<file path="src/rtl/bcd_pkg.sv">
// Shared constants, state encodings and helpers for the BCD <-> binary converters.
package bcd_pkg;

  localparam int BCD_DIGITS = 4;
  localparam int BCD_W      = 16;
  localparam int BIN_W      = 14;
  localparam int N_SHIFT    = 14;

  // Encodings shared with the forward binary-to-BCD converter.
  typedef enum logic [2:0] {
    IDLE   = 3'd0,
    SETUP  = 3'd1,
    SHIFT  = 3'd2,
    ADJUST = 3'd3,
    DONE   = 3'd4
  } state_t;

  function automatic logic has_bad_digit(input logic [BCD_W-1:0] bcd);
    logic bad;
    bad = 1'b0;
    for (int unsigned i = 0; i < BCD_DIGITS; i++) begin
      if (bcd[4*i +: 4] > 4'd9) bad = 1'b1;
    end
    return bad;
  endfunction

endpackage

</file>
<file path="src/rtl/bcd_sub3_digit.sv">
// Reverse double-dabble digit correction: nibbles of 8 or more lose 3.
module bcd_sub3_digit
  import bcd_pkg::*;
(
  input  logic [3:0] i_nibble,
  output logic [3:0] o_nibble
);

  always_comb begin
    o_nibble = i_nibble;
    if (i_nibble >= 4'd8) o_nibble = i_nibble - 4'd3;
  end

endmodule

</file>
<file path="src/rtl/bcd_to_bin.sv">
// Sequential packed-BCD to binary converter (reverse double-dabble, en/rdy handshake).
module bcd_to_bin
  import bcd_pkg::*;
#(
  parameter int DIGITS = BCD_DIGITS,
  parameter int BIN_W  = bcd_pkg::BIN_W
) (
  input  logic                  clk,
  input  logic                  rst,
  input  logic                  en,
  input  logic [DIGITS*4-1:0]   bcd_in,
  output logic [BIN_W-1:0]      bin_out,
  output logic                  rdy,
  output logic                  err,
  output logic                  busy
);

  localparam int W_W = DIGITS * 4 + BIN_W;

  state_t              r_state;
  logic [3:0]          r_cnt;
  logic [W_W-1:0]      r_work;
  logic [DIGITS*4-1:0] r_hold;
  logic                r_err_flag;
  logic [W_W-1:0]      w_adj;

  assign w_adj[BIN_W-1:0] = r_work[BIN_W-1:0];

  for (genvar g = 0; g < DIGITS; g++) begin : g_digit
    bcd_sub3_digit u_sub3 (
      .i_nibble (r_work[BIN_W + 4*g +: 4]),
      .o_nibble (w_adj[BIN_W + 4*g +: 4])
    );
  end

  always_ff @(posedge clk) begin
    if (rst) begin
      r_state    <= IDLE;
      r_cnt      <= '0;
      r_work     <= '0;
      r_hold     <= '0;
      r_err_flag <= 1'b0;
      bin_out    <= '0;
      rdy        <= 1'b0;
      err        <= 1'b0;
      busy       <= 1'b0;
    end else begin
      case (r_state)
        IDLE: begin
          // rdy from DONE lives for exactly this one IDLE cycle.
          rdy <= 1'b0;
          if (en) begin
            r_hold  <= bcd_in;
            busy    <= 1'b1;
            r_state <= SETUP;
          end else begin
            busy <= 1'b0;
          end
        end
        SETUP: begin
          if (has_bad_digit(r_hold)) begin
            r_err_flag <= 1'b1;
            r_state    <= DONE;
          end else begin
            r_err_flag <= 1'b0;
            r_work     <= {r_hold, {BIN_W{1'b0}}};
            r_cnt      <= '0;
            r_state    <= SHIFT;
          end
        end
        SHIFT: begin
          r_work <= r_work >> 1;
          r_cnt  <= r_cnt + 4'd1;
          if (r_cnt == 4'(N_SHIFT - 1)) r_state <= DONE;
          else                          r_state <= ADJUST;
        end
        ADJUST: begin
          r_work  <= w_adj;
          r_state <= SHIFT;
        end
        DONE: begin
          bin_out <= r_err_flag ? '0 : r_work[BIN_W-1:0];
          err     <= r_err_flag;
          rdy     <= 1'b1;
          r_state <= IDLE;
        end
        default: r_state <= IDLE;
      endcase
    end
  end

endmodule
</file>
<file path="config.mk">
export PLATFORM = asap7
export DESIGN_NAME = bcd_to_bin
export DESIGN_NICKNAME = d
export VERILOG_FILES = /design/src/rtl/bcd_pkg.sv /design/src/rtl/bcd_sub3_digit.sv /design/src/rtl/bcd_to_bin.sv
export SDC_FILE = /design/constraint.sdc
export NUM_CORES = 1
export LEC_CHECK = 0
export ABC_AREA = 1
export BUFFER_PORTS_ARGS = -buffer_cell BUFx2_ASAP7_75t_R
export CORE_ASPECT_RATIO = 0.7
export CORE_UTILIZATION = 62
export CORNER = BC
export CTS_BUF_LIST = BUFx2_ASAP7_75t_R BUFx4_ASAP7_75t_R BUFx8_ASAP7_75t_R
export DETAILED_ROUTE_END_ITERATION = 16
export PLACE_DENSITY_LB_ADDON = 0.1
export SYNTH_ARGS = -nofsm -noshare
export SYNTH_HDL_FRONTEND = slang
export SYNTH_HIERARCHICAL = 1
export SYNTH_MINIMUM_KEEP_SIZE = 0
export SYNTH_SLANG_ARGS = --single-unit
</file>
<file path="constraint.sdc">
# times in ps, capacitances in fF
create_clock -name clk -period 210 [get_ports clk]
set_input_delay 21 -clock clk [delete_from_list [all_inputs] [get_ports clk]]
set_output_delay 21 -clock clk [all_outputs]
set_load 1 [all_outputs]
</file>
==> summary.md, run 1 <==
| Metric | Value |
|---|---|
| Outcome | `completed` |
| DRT M2 WL | `464 µm` |
| Mapped Nets | `490` |
| Setup Viol. Count Final | `0` |
| Port bufs | `35` |
| M3 WL | `417 µm` |
| H-tree levels | `3` |
| Detailed placement HPWL | `706 µm` |
| Clock Pin Slew Worst Setup and Hold Paths | `19 ps` |
| Sequential cell area | `20.7 µm²` |
| Fin crit period | `184 ps` |
| Slew Limit Fails | `0` |
| CTS sink cnt | `71` |
| TNS Setup | `0 ps` |
| Post-route DRC violation count | `0` |
| WP data arrival | `218 ps` |
| Yosys top cell by area | `DFFHQNx1` |
| Post-Syn Instances | `471` |
| Min-delay src | `en` |
| Largest net degree at the start of global routing | `34` |
| Ant. Diodes | `0` |
| Hold path depth | `3` |
| Multi-input logic area | `33.3 µm²` |
| Post-synthesis average cell area | `0.126 µm²` |
| Final hold viol count | `0` |
| Area share of the largest cell type after synthesis | `34.8%` |
| Max-cap violations | `0` |
| Setup repair bufs after CTS | `0` |
| Fraction of registers with async set/reset | `0%` |
| Net count, final | `544` |
| Post-CTS resize count | `0` |
| Area Overhead vs Synth | `11.0%` |
| Sequential share of the synthesized area | `34.8%` |
| Via count | `3,920` |
| Cts hold-fix bufs | `16` |
| Iteration-0 DRC count of the detailed router | `70` |
| Clock Path Buffers | `2` |
| Worst r2r src | `r_hold[11]` |
| Maximum vdd drop | `0.00976 V` |
| Core ar. | `94.5 µm²` |
| P per Cell Area | `33,800 nW/µm²` |
| Post-synth top cells | `93 x NAND2x1, 71 x DFFHQNx1, 62 x INVx1` |
| F_max | `5.44 GHz` |
| Synth unique cells | `26` |
| WP data required | `244 ps` |
| Vias in the first global route | `3,539` |
| Reg-to-reg endpoint | `r_work[12]` |
| RSZ-0062 raised after global routing | `no` |
| Total CTS buffers | `9` |
| Flip-flop and latch count after synthesis | `71` |
| WL/cell | `1.69 µm` |
| Rel. slew slack | `67.1%` |
| Drt first pass iters | `3` |
| Ys Warns | `36` |
| CP Capture Type | `register` |
| Synthesized area | `59.5 µm²` |
| Worst Hold Endpoint | `busy` |
| Worst Tran Pin Value | `105 ps` |
| Layout Skew | `3.43 ps` |
| Antenna-violating nets left | `0` |
| Worst-skew pair later-pin latency | `47 ps` |
| Crit share post-route | `87.6%` |
| Lkg Pwr | `0.0426 µW` |
| Share of cells above drive strength 1 | `26.8%` |
| R2R cell count | `6` |
| Worst-path maximum fanout | `11` |
| Routed wl M4 | `92 µm` |
| Type of the tightest min-delay check | `in2reg` |
| Final worst slack | `26.1 ps` |
| Initial Utilization | `62.9%` |
| # IOs | `36` |
| Top-count cell post-synth | `NAND2x1` |
| Routed WL | `995 µm` |
| Synth Flop Type | `DFFHQNx1` |
| All-Layer GR Usage | `9.21%` |
| Die area | `140 µm²` |
| Die height | `10.2 µm` |
| First-pass GRT wire length | `1.65 mm` |
| FF-to-FF setup slack | `26 ps` |
| Routability congestion estimate | `0.567` |
| Row Count | `30` |
| Area contributors post-synth | `DFFHQNx1 35%, NAND2x1 14%, AOI21x1 11%, NAND3x1 5.4%, OAI21x1 4.9%` |
| CTS tree | `done` |
| CP startpoint kind | `register` |
| CTS root buffer | `BUFx4` |
| Critical path class | `reg2reg` |
| Die Wd | `13.7 µm` |
| Average vias per placed instance | `6.66` |
| Remaining global-route overflow | `0` |
| Pre-CTS WS | `25.2 ps` |
| Fill cell count | `483` |
-- kinds of logic after synthesis --
kind of cell	count (synthesis)	synth area share, %
simple gates	168	28.5
buf+inv	94	9.17
xor+xnor	8	2.26
flops	71	34.8
compound gates	130	25.2
-- layout by cell type (no fill, tap or decap), drive strengths merged --
cell    count
OAI21      25
INV        74
XOR2        4
XNOR2       4
BUF        78
AND2       17
OA21        7
AOI21      56
AND3       10
OA211      18
NAND3      21
AO21       13
OR4         1
NAND2      97
OAI22      11
DFFHQN     71
NOR2       22
-- critical path, cell delays in order (launching register included) --
cell,delay [ps]
DFFHQNx1,49
AOI21x1,16
NOR2x1,21
NAND3x2,35
BUFx3,26
NAND3x1,9
AOI21x1,9
-- state kept, by name, indices dropped and copies added (netlist names) --
| register | cells |
|---|---|
| bin_out | 14 |
| busy | 1 |
| err | 1 |
| r_cnt | 4 |
| r_err_flag | 1 |
| r_hold | 16 |
| r_state | 3 |
| r_work | 30 |
| rdy | 1 |
-- worst max-delay path by stage --
stage,end,slack (ps),startpoint
6_report,r_work[12],26,r_hold[11]
5_1_grt,r_work[12],20,r_hold[11]
4_1_cts,r_work[12],27,r_hold[11]
3_5_place_dp,err,25,r_state[2]
3_3_place_gp,err,27,r_state[2]
2_1_floorplan,r_work[19],32,r_state[2]
-- final cells by class --
cell class	count	share of cell area, %
multi-input combinational	306	50.4
sequential	71	31.4
timing repair buffer	68	8.33
clock buffer	10	1.66
inverter	69	4.95
clock inverter	5	0.618
tap	60	2.65
-- power breakdown --
| group | internal [µW] | switching, µW | total (µW) |
|---|---|---|---|
| clock | 138 | 193 | 331 |
| combinational | 397 | 741 | 1140 |
| sequential | 681 | 82.3 | 763 |
| total | 1210 | 1020 | 2230 |
-- metrics by stage --
stage	cells	hold slack, ps	instance area, µm²	util [%]	total power, µW
3_5_place_dp	558	43.5	63.4	67.1	1910
4_1_cts	589	2.51	66.0	69.9	2230
6_report	589	3.63	66.0	69.9	2230
3_3_place_gp	558	43.3	63.4	67.1	1900
5_1_grt	589	1.15	66.0	69.9	2300
2_1_floorplan	471	32.1	59.5	-	1790
-- metal layers --
layer	track usage [%]	share of wire, %
M2	24.0	47
M7	0	0
M4	3.36	9.2
M5	2.06	2.1
M6	0	0
M3	15.6	42
Power figures use the tool's default switching activity.
==> run 2: changes to the inputs <==
--- a/config.mk
+++ b/config.mk
@@ -15,6 +15,4 @@
 export PLACE_DENSITY_LB_ADDON = 0.1
 export SYNTH_ARGS = -nofsm -noshare
 export SYNTH_HDL_FRONTEND = slang
-export SYNTH_HIERARCHICAL = 1
-export SYNTH_MINIMUM_KEEP_SIZE = 0
 export SYNTH_SLANG_ARGS = --single-unit
==> run 2 against run 1 <==
First-iteration DRC count fell by 39%. Hold slack improved by 0.36 ps. Clock skew fell by 0.60 ps. Global-route usage rose by 0.67 points. Combinational power fell by 43%. Count of clock-buffer cells in the layout rose by 1. Final area fell by 3.4%. Sequential cell count did not move. Clock power rose by 5%. Sequential share of layout area rose by 1.1 points. Critical endpoint is now r_work[17].
==> summary.md, run 2 <==
| Metric | Value |
|---|---|
| Setup repair bufs after CTS | `0` |
| WP data required | `244 ps` |
| Routed WL | `1.01 mm` |
| Largest regs | `r_work (30), r_hold (16), bin_out (14)` |
| Detailed placement HPWL | `744 µm` |
| Commonest non-fill, non-tap cell in the layout | `DFFHQNx1` |
| Number of flip-flops under the largest register name | `30` |
| Final hold viol count | `0` |
| CTS tree | `done` |
| Worst-path maximum fanout | `12` |
| Setup Viol. Count Final | `0` |
| Post-CTS resize count | `0` |
| Post-synthesis average cell area | `0.132 µm²` |
| Vias in the first global route | `3,500` |
| WP data arrival | `232 ps` |
| Antenna-violating nets left | `0` |
| Sequential cell area | `20.7 µm²` |
| Core ar. | `89.6 µm²` |
| Crit share post-route | `94.5%` |
| Share of cells above drive strength 1 | `34.7%` |
| CTS root buffer | `BUFx4` |
| Slew Limit Fails | `0` |
| Lkg Pwr | `0.0400 µW` |
| Maximum vdd drop | `0.00576 V` |
| Max-cap violations | `0` |
| Sequential share of the synthesized area | `36.0%` |
| Ys Warns | `1` |
| Fill cell count | `436` |
| Outcome | `completed` |
| Dpl cells | `520` |
| Synth unique cells | `32` |
| CP Capture Type | `register` |
| Drt first pass iters | `4` |
| Net count, final | `509` |
| Die area | `136 µm²` |
| Total CTS buffers | `9` |
| Critical path class | `reg2reg` |
| Clock Path Buffers | `2` |
| Largest net degree at the start of global routing | `33` |
| Top-count cell post-synth | `DFFHQNx1` |
| Fin crit period | `198 ps` |
| Mapped Nets | `454` |
| Synthesized area | `57.6 µm²` |
| Die Wd | `13.5 µm` |
| Ant. Diodes | `0` |
| CP startpoint kind | `register` |
| RSZ-0062 raised after global routing | `no` |
| Fraction of registers with async set/reset | `0%` |
| Iteration-0 DRC count of the detailed router | `43` |
| Layout Skew | `2.83 ps` |
| Clock Pin Slew Worst Setup and Hold Paths | `17 ps` |
| Flip-flop and latch count after synthesis | `71` |
| P per Cell Area | `26,700 nW/µm²` |
| CTS sink cnt | `71` |
| Multi-input logic area | `31.1 µm²` |
| Remaining global-route overflow | `0` |
| Area contributors post-synth | `DFFHQNx1 36%, NAND2x1 6.7%, OAI21x1 6.3%, AOI21x1 5.7%, OA211x2 5.3%` |
| Area share of the largest cell type after synthesis | `36.0%` |
| Worst Tran Pin Value | `82.8 ps` |
| TNS Setup | `0 ps` |
| Final non-filler cell total | `553` |
| Largest Register | `r_work` |
| Post-route DRC violation count | `0` |
| Area Overhead vs Synth | `10.7%` |
| F_max | `5.04 GHz` |
| Rel. slew slack | `74.1%` |
| # IOs | `36` |
| WL/cell | `1.83 µm` |
| Cts hold-fix bufs | `16` |
| All-Layer GR Usage | `9.88%` |
| Yosys top cell by area | `DFFHQNx1` |
| Die height | `10.1 µm` |
| Synth Flop Type | `DFFHQNx1` |
| Port bufs | `35` |
| Initial Utilization | `64.2%` |
| Routability congestion estimate | `0.559` |
| Average vias per placed instance | `6.82` |
| Post-Syn Instances | `435` |
| Worst-skew pair later-pin latency | `47 ps` |
| Row Count | `29` |
| Post-synth top cells | `71 x DFFHQNx1, 62 x INVx1, 44 x NAND2x1` |
| Type of the tightest min-delay check | `in2reg` |
| Leading cell types in the layout, fill and taps excluded | `71 x DFFHQNx1, 62 x INVx1, 52 x BUFx2` |
| Via count | `3,770` |
| H-tree levels | `3` |
| First-pass GRT wire length | `1.69 mm` |
==> run 2: cell count changes after synthesis, sizes merged, moves of 5 or more <==
cell / previous run / this run
OA22: 0 / 5
AND2: 17 / 9
NAND2: 97 / 50
OAI22: 11 / 0
NOR2: 22 / 35
OAI21: 25 / 31
OA211: 18 / 26
AO21: 13 / 24
AOI21: 56 / 28
AO22: 0 / 6
==> run 2: metrics by stage <==
stage / area, µm² / total power (µW) / hold WS [ps] / setup WS (ps) / utilization (%)
3_3_place_gp: 60.9 / 1350 / 40.3 / 18.5 / 67.9
5_1_grt: 63.7 / 1750 / 1.16 / 7.22 / 71.1
3_5_place_dp: 60.9 / 1360 / 40.4 / 16.3 / 67.9
6_report: 63.7 / 1700 / 3.99 / 11.6 / 71.1
2_1_floorplan: 57.6 / 1300 / 32.1 / 36.0 / -
4_1_cts: 63.7 / 1700 / 0.313 / 15.2 / 71.0
==> run 2: final timing paths <==
kind | endpoint | depth (start not counted) | slack (ps) | start
setup / recovery | r_work[17] | 9 | 12 | r_state[1]
hold / removal | r_hold[14] | 3 | 4 | bcd_in[14]
setup reg to reg | r_work[17] | 9 | 12 | r_state[1]
hold reg to reg | r_cnt[2] | 1 | 41 | r_cnt[2]
==> run 2: cells by family after synthesis <==
logic type	count (synthesis)	synth area share, %
AOI/OAI and AO/OA	135	26.7
and+or+nand+nor	128	25.0
buffers and inverters	93	10.1
DFF	71	36.0
xor gates and xnor gates	8	2.23
==> run 2: routing by layer <==
layer	wire, µm	track usage [%]	part of all wire, %	up-vias
M1	-	-	-	1535
M2	462	26.3	46	2008
M3	420	16.1	42	203
M4	109	3.83	11	24
M5	19	2.41	1.9	0
M6	0	0	0	0
M7	0	0	0	-
==> run 2: power by group <==
| group | total (µW) | switching [µW] | internal [µW] | leakage [µW] |
|---|---|---|---|---|
| combinational | 646 | 378 | 268 | 0.0271 |
| sequential | 705 | 82.4 | 623 | 0.0116 |
| clock | 349 | 191 | 157 | 0.00125 |
==> run 2: worst max-delay path, stage by stage, from the launching register on <==
cell      delay, ps
DFFHQNx1         36
BUFx3            23
INVx5            12
NAND2x2          16
NOR2x2           30
INVx2            10
BUFx3            20
OAI21x1          11
NAND2x1           8
AOI21x1          10
==> run 2: cell type report <==
cell class / instances / area share (%)
clock inverters: 5 / 0.595
multi-input cells: 271 / 48.7
repair buffers: 69 / 8.55
clock buffers: 11 / 1.99
inverters: 68 / 4.99
flip-flops and latches: 71 / 32.5
well taps: 58 / 2.65
==> run 3: changes to the inputs <==
--- a/config.mk
+++ b/config.mk
@@ -13,6 +13,7 @@
 export CTS_BUF_LIST = BUFx2_ASAP7_75t_R BUFx4_ASAP7_75t_R BUFx8_ASAP7_75t_R
 export DETAILED_ROUTE_END_ITERATION = 16
 export PLACE_DENSITY_LB_ADDON = 0.1
+export RECOVER_POWER = 25
 export SYNTH_ARGS = -nofsm -noshare
 export SYNTH_HDL_FRONTEND = slang
 export SYNTH_SLANG_ARGS = --single-unit
==> run 3 against run 2 <==
Critical path depth is the same. Global-route usage unchanged. Clock skew stayed put. Hold slack is the same. Total power did not move. Die area did not move. Sequential cell count unchanged. Critical path type unchanged.
==> summary.md, run 3 (same netlist as run 2, synthesis figures left out) <==
| Metric | Value |
|---|---|
| Outcome | `completed` |
| Setup repair bufs after CTS | `0` |
| Routed WL | `1.01 mm` |
| Maximum vdd drop | `0.00576 V` |
| CTS root buffer | `BUFx4` |
| Routed wl M4 | `109 µm` |
| Clock Pin Slew Worst Setup and Hold Paths | `17 ps` |
| Hold path depth | `3` |
| Post-route DRC violation count | `0` |
| TNS Setup | `0 ps` |
| Number of flip-flops under the largest register name | `30` |
| Largest Register | `r_work` |
| Slew Limit Fails | `0` |
| Net count, final | `509` |
| Worst r2r src | `r_state[1]` |
| Port bufs | `35` |
| P per Cell Area | `26,700 nW/µm²` |
| Clock Path Buffers | `2` |
| Row Count | `29` |
| WP data arrival | `232 ps` |
| CP Capture Type | `register` |
| Fin crit period | `198 ps` |
| Area Overhead vs Synth | `10.7%` |
| Worst-path maximum fanout | `12` |
| Rel. slew slack | `74.1%` |
| Routability congestion estimate | `0.559` |
| Largest net degree at the start of global routing | `33` |
| Drt first pass iters | `4` |
| Initial Utilization | `64.2%` |
| CTS tree | `done` |
| Total CTS buffers | `9` |
| All-Layer GR Usage | `9.88%` |
| Via count | `3,770` |
| Largest regs | `r_work (30), r_hold (16), bin_out (14)` |
| DRT M2 WL | `462 µm` |
| WP data required | `244 ps` |
| Critical path class | `reg2reg` |
| Lkg Pwr | `0.0399 µW` |
| Vias in the first global route | `3,500` |
| R2R cell count | `9` |
| Layout Skew | `2.83 ps` |
| Final worst slack | `11.6 ps` |
| Core ar. | `89.6 µm²` |
| Average vias per placed instance | `6.82` |
| M3 WL | `420 µm` |
| # IOs | `36` |
| Crit path from | `r_state[1]` |
| Share of cells above drive strength 1 | `34.5%` |
| CTS sink cnt | `71` |
| Worst-skew pair later-pin latency | `47 ps` |
| Type of the tightest min-delay check | `in2reg` |
| Die height | `10.1 µm` |
| Die area | `136 µm²` |
| Min-delay src | `bcd_in[14]` |
| Worst Tran Pin Value | `82.8 ps` |
| Commonest non-fill, non-tap cell in the layout | `DFFHQNx1` |
| Max-cap violations | `0` |
| Ant. Diodes | `0` |
| Detailed placement HPWL | `744 µm` |
| Antenna-violating nets left | `0` |
| Pre-CTS WS | `16.3 ps` |
| CP startpoint kind | `register` |
| Die Wd | `13.5 µm` |
| RSZ-0062 raised after global routing | `no` |
| Crit share post-route | `94.5%` |
| Remaining global-route overflow | `0` |
| F_max | `5.04 GHz` |
| Final hold viol count | `0` |
| Leading cell types in the layout, fill and taps excluded | `71 x DFFHQNx1, 63 x INVx1, 52 x BUFx2` |
| WL/cell | `1.83 µm` |
| First-pass GRT wire length | `1.69 mm` |
| Iteration-0 DRC count of the detailed router | `43` |
| Setup Viol. Count Final | `0` |
| H-tree levels | `3` |
==> run 3: changes by cell type in the layout (fill, tap and decap cells not counted) <==
| cell | before | now |
|---|---|---|
| INVx2 | 4 | 3 |
| INVx1 | 62 | 63 |
==> run 3: path summary, 6_finish.rpt <==
| path | endpoint | slack, ps |
|---|---|---|
| max reg2reg | r_work[17] | 12 |
| max | r_work[17] | 12 |
| min | r_hold[14] | 4 |
| min reg2reg | r_cnt[2] | 41 |
==> run 3: power by group <==
group | internal [µW] | switching, µW
clock network | 157 | 191
logic | 268 | 378
registers | 623 | 82.4
==> run 3: critical path: stages, from the launching register on <==
cell and delay [ps]:
DFFHQNx1 36, BUFx3 23, INVx5 12, NAND2x2 16
NOR2x2 30, INVx2 10, BUFx3 20, OAI21x1 11
NAND2x1 8, AOI21x1 10
==> run 3: cell type report <==
cell class	count	area, µm²
multi-input combinational	271	31.1
fill	437	25.9
sequential	71	20.7
timing repair buffer	69	5.45
inverter	68	3.16
tap	58	1.69
clock buffer	11	1.27
clock inverter	5	0.379
==> run 3: metal layers <==
metal	share of wire, %	up-vias	track usage, %
M1	-	1535	-
M2	46	2008	26.3
M3	42	203	16.1
M4	11	24	3.83
M5	1.9	0	2.41
M6	0	0	0
M7	0	-	0
==> run 3: timing repair <==
item | CTS | global route
resized for setup | 0 | 0
hold buffers | 16 | 1
endpoints found under the hold margin | 16 | 1
==> run 3: stage by stage <==
stage,std cells,cell area [µm²],power [µW],hold WS [ps],util (%)
2_1_floorplan,435,57.6,1300,32.1,-
3_3_place_gp,520,60.9,1350,40.3,67.9
3_5_place_dp,520,60.9,1360,40.4,67.9
4_1_cts,552,63.7,1700,0.313,71.0
5_1_grt,553,63.7,1750,1.16,71.1
6_report,553,63.7,1700,3.99,71.1
